`config.mk`:
```
export PLATFORM = ihp-sg13g2
export DESIGN_NAME = lab2_drv_flat
export DESIGN_NICKNAME = d
export VERILOG_FILES = /design/src/rtl/lab2_drv_if.sv /design/src/rtl/lab2_drv.sv /design/src/flat_wrapper.sv
export SDC_FILE = /design/constraint.sdc
export NUM_CORES = 1
export LEC_CHECK = 0
export ABC_CLOCK_PERIOD_IN_PS = 1300
export BUFFER_PORTS_ARGS = -buffer_cell sg13g2_buf_2
export CORE_MARGIN = 30
export CORE_UTILIZATION = 40
export DETAILED_ROUTE_END_ITERATION = 6
export GPL_TIMING_DRIVEN = 0
export PLACE_DENSITY_LB_ADDON = 0.15
export SETUP_SLACK_MARGIN = 0.4
export SLEW_MARGIN = 20
export SYNTH_ARGS = -nofsm -noshare
export SYNTH_HDL_FRONTEND = slang
export SYNTH_SLANG_ARGS = --single-unit
```
`constraint.sdc`:
```
create_clock -name clk -period 1.3 [get_ports clk]
set_input_delay 0.195 -clock clk [delete_from_list [all_inputs] [get_ports clk]]
set_output_delay 0.195 -clock clk [all_outputs]
set_load 0.03 [all_outputs]
```
`src/rtl/lab2_drv_if.sv`:
```
// Signal bundle for lab2_drv: upstream operand handshake, evaluator issue/result
// stream and downstream result handshake. The slave view belongs to the driver
// block; the master view belongs to whatever surrounds it.
interface lab2_drv_if;
  logic        in_valid;
  logic [31:0] in_x;
  logic        in_ready;
  logic        pipe_start;
  logic [31:0] pipe_x;
  logic [31:0] pipe_y;
  logic        out_valid;
  logic [31:0] out_y;
  logic        out_ready;
  logic        busy;
  logic [15:0] done_cnt;

  modport slave (
    input  in_valid, in_x, pipe_y, out_ready,
    output in_ready, pipe_start, pipe_x, out_valid, out_y, busy, done_cnt
  );

  modport master (
    output in_valid, in_x, pipe_y, out_ready,
    input  in_ready, pipe_start, pipe_x, out_valid, out_y, busy, done_cnt
  );
endinterface

```
`src/rtl/lab2_drv.sv`:
```
// lab2_drv: issues operands into a fixed-latency evaluator (y = x^5 + x^2),
// tracks them with a valid shift register and collects the results into an
// output FIFO. Issue is credit-limited so that every result in flight is
// guaranteed a FIFO slot; a capture can therefore never be dropped.
// OUT_DEPTH must be a power of two between 2 and 16 so the pointers wrap
// naturally at their bit width.
module lab2_drv #(
  parameter int PIPE_LAT  = 5,
  parameter int OUT_DEPTH = 8
) (
  input  logic      clk,
  input  logic      rst,
  lab2_drv_if.slave bus
);

  localparam int AW = $clog2(OUT_DEPTH);
  localparam int CW = $clog2(OUT_DEPTH + 1);
  localparam int IW = $clog2(PIPE_LAT + 1);

  logic [PIPE_LAT-1:0] vld_q, vld_d;
  logic [IW-1:0]       inflight_q, inflight_d;
  logic [AW-1:0]       wr_ptr_q, wr_ptr_d;
  logic [AW-1:0]       rd_ptr_q, rd_ptr_d;
  logic [CW-1:0]       count_q, count_d;
  logic [CW-1:0]       remaining;
  logic [31:0]         out_y_q, out_y_d;
  logic [15:0]         done_q, done_d;
  logic [31:0]         mem_q [OUT_DEPTH];
  logic [31:0]         used;
  logic                issue;
  logic                capture;
  logic                pop;

  // Credits come only from registered counts; reset forces the block closed.
  assign used         = 32'(inflight_q) + 32'(count_q);
  assign bus.in_ready = ~rst & (used < 32'(OUT_DEPTH));

  assign issue          = bus.in_valid & bus.in_ready;
  assign bus.pipe_start = issue;
  assign bus.pipe_x     = issue ? bus.in_x : 32'h0;

  // The oldest tracking bit marks the edge at which pipe_y belongs to us.
  assign capture = vld_q[PIPE_LAT-1];
  assign pop     = bus.out_ready & (count_q != '0);

  assign bus.out_valid = (count_q != '0);
  assign bus.out_y     = out_y_q;
  assign bus.busy      = (inflight_q != '0) | (count_q != '0);
  assign bus.done_cnt  = done_q;

  // Next-state for tracking, counters, pointers and the registered FIFO head.
  always_comb begin
    vld_d = (vld_q << 1) | PIPE_LAT'(issue);

    inflight_d = inflight_q;
    case ({issue, capture})
      2'b10:   inflight_d = inflight_q + IW'(1);
      2'b01:   inflight_d = inflight_q - IW'(1);
      default: inflight_d = inflight_q;
    endcase

    count_d  = count_q + CW'(capture) - CW'(pop);
    wr_ptr_d = capture ? wr_ptr_q + AW'(1) : wr_ptr_q;
    rd_ptr_d = pop     ? rd_ptr_q + AW'(1) : rd_ptr_q;
    done_d   = done_q + 16'(capture);

    // The head after this edge is either an entry already in storage or,
    // when the FIFO drains to nothing, the value being captured right now.
    remaining = count_q - CW'(pop);
    if (remaining == '0) begin
      out_y_d = capture ? bus.pipe_y : 32'h0;
    end else begin
      out_y_d = mem_q[rd_ptr_d];
    end
  end

  // Control state with synchronous reset discarding everything in flight or queued.
  always_ff @(posedge clk) begin
    if (rst) begin
      vld_q      <= '0;
      inflight_q <= '0;
      wr_ptr_q   <= '0;
      rd_ptr_q   <= '0;
      count_q    <= '0;
      out_y_q    <= 32'h0;
      done_q     <= 16'h0;
    end else begin
      vld_q      <= vld_d;
      inflight_q <= inflight_d;
      wr_ptr_q   <= wr_ptr_d;
      rd_ptr_q   <= rd_ptr_d;
      count_q    <= count_d;
      out_y_q    <= out_y_d;
      done_q     <= done_d;
    end
  end

  // FIFO storage needs no reset; the pointers decide what is meaningful.
  always_ff @(posedge clk) begin
    if (capture && !rst) begin
      mem_q[wr_ptr_q] <= bus.pipe_y;
    end
  end

endmodule

```
`src/flat_wrapper.sv`:
```
// flat-port wrapper written by rule: the top's interface ports become plain ports
module lab2_drv_flat 
#(
  parameter int PIPE_LAT  = 5,
  parameter int OUT_DEPTH = 8
)
  (clk, rst, bus_in_valid, bus_in_x, bus_pipe_y, bus_out_ready, bus_in_ready, bus_pipe_start, bus_pipe_x, bus_out_valid, bus_out_y, bus_busy, bus_done_cnt);
  lab2_drv_if bus_i ();
  input  logic clk;
  input  logic rst;
  input wire logic [$bits(bus_i.in_valid)-1:0] bus_in_valid;
  input wire logic [$bits(bus_i.in_x)-1:0] bus_in_x;
  input wire logic [$bits(bus_i.pipe_y)-1:0] bus_pipe_y;
  input wire logic [$bits(bus_i.out_ready)-1:0] bus_out_ready;
  output wire logic [$bits(bus_i.in_ready)-1:0] bus_in_ready;
  output wire logic [$bits(bus_i.pipe_start)-1:0] bus_pipe_start;
  output wire logic [$bits(bus_i.pipe_x)-1:0] bus_pipe_x;
  output wire logic [$bits(bus_i.out_valid)-1:0] bus_out_valid;
  output wire logic [$bits(bus_i.out_y)-1:0] bus_out_y;
  output wire logic [$bits(bus_i.busy)-1:0] bus_busy;
  output wire logic [$bits(bus_i.done_cnt)-1:0] bus_done_cnt;
  assign bus_i.in_valid = bus_in_valid;
  assign bus_i.in_x = bus_in_x;
  assign bus_i.pipe_y = bus_pipe_y;
  assign bus_i.out_ready = bus_out_ready;
  assign bus_in_ready = bus_i.in_ready;
  assign bus_pipe_start = bus_i.pipe_start;
  assign bus_pipe_x = bus_i.pipe_x;
  assign bus_out_valid = bus_i.out_valid;
  assign bus_out_y = bus_i.out_y;
  assign bus_busy = bus_i.busy;
  assign bus_done_cnt = bus_i.done_cnt;
  lab2_drv #(.PIPE_LAT(PIPE_LAT), .OUT_DEPTH(OUT_DEPTH)) u_core (.clk(clk), .rst(rst), .bus(bus_i));
endmodule
```
---- Yosys cells after proc, flatten, opt, wreduce, memory -nomap -nowiden ----
Memory sizes are Yosys's and may differ from the RTL's.
Index checks and enable logic that the tools add are counted.
word-level totals
  logic and storage cells ................. 39
  register bits ........................... 66
  memories kept ........................... 1
  input port bits ......................... 68
  bits in writable memories ............... 256
  output and inout port bits .............. 84
operators by class
  mux-type cells .......................... 7
  order comparisons ....................... 1
  bitwise logic cells ..................... 6
  add/sub/neg operators ................... 9
  reductions and logical operators ........ 6
  equal/unequal tests ..................... 2
memory list
  name          words  bits a word  read ports  clocked after Yosys merged registers in  write ports  line            source
  u_core.mem_q  8      32           1           0                                        1            lab2_drv.sv:28  logic [31:0] mem_q [OUT_DEPTH];
operators by type and width
  kind                   number
  $mux W32               3
  $lt A32 B4 Y1 const B  1
  $add A16 B1 Y16        1
  $add A3 B1 Y3 const B  3
  $sub A4 B1 Y4          2
  $pmux W3 S2            1
  $add A3 B4 Y5          1
  $or A5 B1 Y5           1
  $add A4 B1 Y4          1
  $logic_not A4 Y1       1
  $reduce_bool A4 Y1     1
  $and A1 B1 Y1          3
  $mux W3                1
  $reduce_bool A3 Y1     1
  $sub A3 B1 Y3 const B  1
  $eq A2 B1 Y1 const B   1
  $eq A2 B2 Y1 const B   1
  $mux W1                2
  $reduce_bool A2 Y1     1
  $logic_and A1 B1 Y1    1
  $logic_not A1 Y1       1
  $not A1 Y1             1
  $or A1 B1 Y1           1

---- Depth between registers and ports, before layout ----
  depth after elaboration ................. 6
  gate-level depth with buffers ........... 10
  mapped depth without buffers ............ 5

---- Worst setup path before layout ----
Ideal clock, no wire load.
  kind .................................... register -> register
  start point ............................. register u_core.count_q[2]
  end point ............................... register u_core.out_y_q[15] (netlist: u_core.bus.out_y[15])
  path slack .............................. 24 ps
  arrival ................................. 1139 ps
  path buffers ............................ 5
  library setup time ...................... 136 ps
  data required time ...................... 1164 ps
  stages on the path, launching flop included .. 11
  cells stage by stage .................... dfrbpq_1 > buf_16 > or4_1 > buf_4 > buf_16 > and2_2 > buf_16 > buf_16 > nor3_2 > nor4_2 > nor4_2
between the ends
  cells in the longest elaborated chain, start to end .. 5
ends and longest elaborated chain
  what                                                       line                            source
  from (decl)                                                lab2_drv.sv:24                  logic [CW-1:0] count_q, count_d;
  from (signal assigned)                                     lab2_drv.sv:92                  count_q <= count_d;
  $reduce_bool A4 Y1                                         lab2_drv.sv:44                  assign pop = bus.out_ready & (count_q != '0);
  $and A1 B1 Y1                                              lab2_drv.sv:44
  $sub A4 B1 Y4 / $mux W3 (equally long branches)            lab2_drv.sv:69, lab2_drv.sv:64
  $logic_not A4 Y1 / $mem_v2 Z8 W32 (equally long branches)  -
  $mux W32 *                                                 lab2_drv.sv:70                  if (remaining == '0) begin
  to (signal assigned)                                       lab2_drv.sv:93                  out_y_q <= out_y_d;
  to (decl)                                                  lab2_drv.sv:26                  logic [31:0] out_y_q, out_y_d;
Every way passes the cells marked *; elsewhere a longest branch is shown, timed or not.
A chain may end at the register's enable or synchronous reset.

---- Worst setup path in the final report ----
  start point ............................. register u_core.count_q[2]
  end point ............................... register u_core.vld_q[0]
between the ends
  cells in the longest elaborated chain, start to end .. 5
ends and longest elaborated chain
  what                  line            source
  $add A3 B4 Y5         lab2_drv.sv:35  assign used = 32'(inflight_q) + 32'(count_q);
  $lt A32 B4 Y1         lab2_drv.sv:36  assign bus.in_ready = ~rst & (used < 32'(OUT_DEPTH));
  $and A1 B1 Y1         lab2_drv.sv:36
  $and A1 B1 Y1         lab2_drv.sv:38  assign issue = bus.in_valid & bus.in_ready;
  $or A5 B1 Y5          lab2_drv.sv:53  vld_d = (vld_q << 1) | PIPE_LAT'(issue);
  to (signal assigned)  lab2_drv.sv:88  vld_q <= vld_d;
  to (decl)             lab2_drv.sv:20  logic [PIPE_LAT-1:0] vld_q, vld_d;
No other way between the ends.

==> flow_summary.yaml <==
global_route:
  first_pass_grt_wire_length_mm: 126.6
  number_of_global_route_vias_before_repair: 15508
  grt.metal3_usage_pct: 14.83
  antenna_violations_before_repair: 1
  global_route.usage.total_pct: 9.313
  grt.overflow.total: 0
  pin_count_of_the_biggest_net_entering_global_routing: 9
  grtUsagemetal2_pct: 22.80
  grt_busiest_layer: "Metal2"
  global_route.usage.metal4_pct: 0.4507
clock_tree:
  clock_path_buffers: 3
  ctsHoldBuffers: 0
  clk_transition_reported_paths_ns: 0.03
  cts.root.buffer_cell: "buf_16"
  number_of_buffers_inserted_during_clock_tree_synthesis: 50
  tritoncts_num_sinks: 322
  maximum_level_of_the_cts_h_tree: 3
  worst_skew_pair.late_latency_ns: 0.28
  cts_tree: "built"
critical_path:
  crit_path_frequent_cell: "buf_1"
  worstSetupEndpointType: "flop"
  worst-endpoint-arrival_ns: 1.94
  worst_ep_required_time_ns: 1.45
  timing.setup.critical_path_class: "reg -> reg"
  timing.critical_path.from_type: "flop"
  max_stage_delay_ns: 0.19
  cpMaxStageDelayCell: "dfrbpq_2"
  cp_max_fo: 5
  cp_cell_sequence: "buf_16 -> buf_16 -> nand2_2 -> nand3_1 -> buf_1 -> buf_1 -> buf_1 -> buf_1 -> buf_2 -> buf_1 -> buf_2 -> buf_1 -> buf_1 -> buf_1 -> buf_1 -> buf_1 -> buf_1 -> buf_1 -> buf_1 -> buf_2 -> nor2_2"
sta:
  report.final.setup_viol: 76
  post-route-worst-setup-slack_ns: -0.4940
  timing.max_slew.rel_slack_pct: 87.25
  max_clock_freq_mhz: 557.4
  final.setup_skew_ns: 0.009145
  period_share_pct: 138.0
  pins_over_their_fanout_limit: 0
  timing.final.crit_period_ns: 1.794
  tightest_slew_ns: 0.3197
  finalHoldViolations: 0
  final.hold.worst_slack_ns: 0.1161
  slew_viol_final: 0
  grt_setup_unrepaired: "yes"
die:
  i_o_pins: 152
  dieArea_um2: 119600
  placement_rows: 75
  initial_utilization_pct: 40.37
  die_width_um: 345.9
  nWellTaps: 0
  die_h_um: 345.9
  design.core.area_um2: 80970
yosys:
  sequential_element_share_of_the_synthesized_area_pct: 48.26
  synthCells: 1684
  synthDominantCellAreaShare_pct: 48.26
  yosys.cell_count.top_type: "dfrbpq_1"
  synth.avg_cell_area_um2: 19.41
  synth_seq_cells: 322
  synthesis.yosys.warnings: 1
  library_cells_used_by_synthesis: 36
  synth_commonest_cells: "dfrbpq_1, mux2_1, a21oi_1, nand2b_1, o21ai_1"
  synthDominantAreaCellType: "dfrbpq_1"
  synth_area_leaders: "dfrbpq_1, mux2_1, a21oi_1, nor4_2, nand2b_1"
  syn-cell-area_um2: 32690
  ys_dominant_reg_cell: "dfrbpq_1"
power:
  ir_drop_v: 0.01041
  cellInternalPower_w: 0.02310
  total_switching_power_w: 0.005731
  pwr_density_cell_nw_per_um2: 612.1
  post-layout-total-power_w: 0.02884
  power.sequential.fraction_pct: 48.5
  netSwitchingFraction_pct: 19.87
  clockPowerShare_pct: 33.6
  p_leak_nw: 2593
  pwr-share-comb_pct: 17.9
place:
  buffer_ports.inserted: 117
  finalWeightedCongestion: 0.4870
  post-place-cells: 2299
  detailed_place_hpwl_mm: 68.19
drt:
  routed_wire_length_per_instance_um: 36.49
  via_per_inst: 6.216
  wl_mm: 90.96
  initialDrtViolationCount: 1043
  route.vias.total: 15497
  first_pass_iters: 4
  drt.antenna.violating_nets: 0
  post-route-drc-count: 0
run_status:
  violated_checks: "negative setup slack"
  outcome: "finished with violations"
run:
  drv_cap: 0
final_layout:
  post_layout_nonfiller_instances: 2493
  synthToLayoutAreaGrowth_pct: 44.11
  fin_util_pct: 58.18
  layout-drive-gt1-share_pct: 26.59
  diodes: 0
  design.final.nets: 2555
worst_hold_path:
  worst_hold_path_type: "in -> reg"
==> power by group through the flow <==
| stage | clock network (W) | registers, W | logic, W |
|---|---|---|---|
| after CTS | 0.00975 | 0.0140 | 0.00435 |
| after global placement | 0 | 0.0141 | 0.00335 |
| after detailed placement | 0 | 0.0141 | 0.00357 |
| final | 0.00969 | 0.0140 | 0.00515 |
| after floorplan | 0 | 0.0143 | 0.00230 |
| after global routing | 0.0101 | 0.0140 | 0.00543 |
==> registers in the layout, indices dropped and copies added, names as in the netlist <==
name and count:
u_core.bus.done_cnt 16, u_core.bus.out_y 32, u_core.count_q 4, u_core.inflight_q 3
u_core.mem_q 256, u_core.rd_ptr_q 3, u_core.vld_q 5, u_core.wr_ptr_q 3
==> cell families after synthesis <==
group | count (synthesis) | synth area share [%]
simple gates | 459 | 15.39
compound gates | 363 | 11.00
mux | 293 | 16.27
other cells | 1 | 0.02221
buf+inv | 219 | 7.855
flops | 322 | 48.26
xor+xnor | 27 | 1.199
==> per-stage QoR <==
| stage | TNS (ns) | setup WS (ns) | area, um^2 |
|---|---|---|---|
| floorplan | 0 | 0.08203 | 35700 |
| global placement | -2.662 | -0.2527 | 36760 |
| detailed placement | -115.22 | -0.9612 | 38040 |
| CTS | -21.55 | -0.4121 | 44270 |
| global route | -33.86 | -0.6202 | 47110 |
| finish | -26.76 | -0.4940 | 47110 |
==> worst paths after layout <==
| check | start | to | slack (ns) | cells after the start |
|---|---|---|---|---|
| worst max-delay path | u_core.count_q[2] | u_core.vld_q[0] | -0.49 | 21 |
| worst min register to register | u_core.vld_q[0] | u_core.vld_q[1] | 0.25 | 1 |
| worst min-delay path | bus_pipe_y[8] | u_core.mem_q[7][8] | 0.12 | 2 |
| worst max register to register | u_core.count_q[2] | u_core.vld_q[0] | -0.49 | 21 |
==> worst max-delay path: cells and delay by family, from the launching register on <==
family / cells / cell delay (ns)
buffers and inverters: 18 / 1.28
flip-flops: 1 / 0.19
AND/OR/NAND/NOR: 3 / 0.19
==> cell usage in the layout, fill, tap and decap left out, types with 3 or more instances in the layout <==
| cell type | Yosys | final |
|---|---|---|
| xnor2_1 | 14 | 14 |
| a21oi_1 | 163 | 161 |
| dfrbpq_1 | 322 | 310 |
| dfrbpq_2 | 0 | 12 |
| nand4_1 | 6 | 6 |
| nand2_2 | 1 | 7 |
| a22oi_1 | 66 | 66 |
| nand2b_1 | 101 | 101 |
| buf_4 | 34 | 46 |
| nor3_1 | 43 | 33 |
| buf_2 | 79 | 157 |
| a221oi_1 | 33 | 33 |
| inv_1 | 6 | 6 |
| and2_2 | 2 | 35 |
| and2_1 | 37 | 4 |
| nor2_2 | 2 | 10 |
| xor2_1 | 13 | 13 |
| o21ai_1 | 100 | 100 |
| nand2_1 | 40 | 34 |
| nor4_2 | 58 | 64 |
| nor2_1 | 41 | 33 |
| buf_8 | 11 | 104 |
| mux2_1 | 293 | 293 |
| nor3_2 | 30 | 40 |
| nor2b_1 | 73 | 72 |
| nand3_1 | 11 | 11 |
| buf_1 | 77 | 211 |
| a21oi_2 | 1 | 3 |
| buf_16 | 11 | 182 |
| tiehi | 1 | 322 |
==> layout make-up <==
class	instances	area (um^2)
multi-input combinational	1142	14600
inverter	7	39.92
fill	4039	33860
buffer	212	4042
tie	322	2337
timing repair buffer	430	7659
sequential	322	15800
clock buffer	58	2631
==> per-layer routing <==
| metal | wire length (um) | part of all wire [%] |
|---|---|---|
| Metal5 | 265 | 0.29 |
| Metal4 | 4411 | 4.8 |
| Metal3 | 38320 | 42 |
| Metal2 | 47970 | 53 |
==> what timing repair did <==
item,CTS,global route
endpoints found under the setup margin,354,358
pin swaps,82,62
setup buffers,62,74
hold endpoints to repair,0,0
gates resized for setup,423,159
No activity file was read; power rests on OpenSTA's default activity.
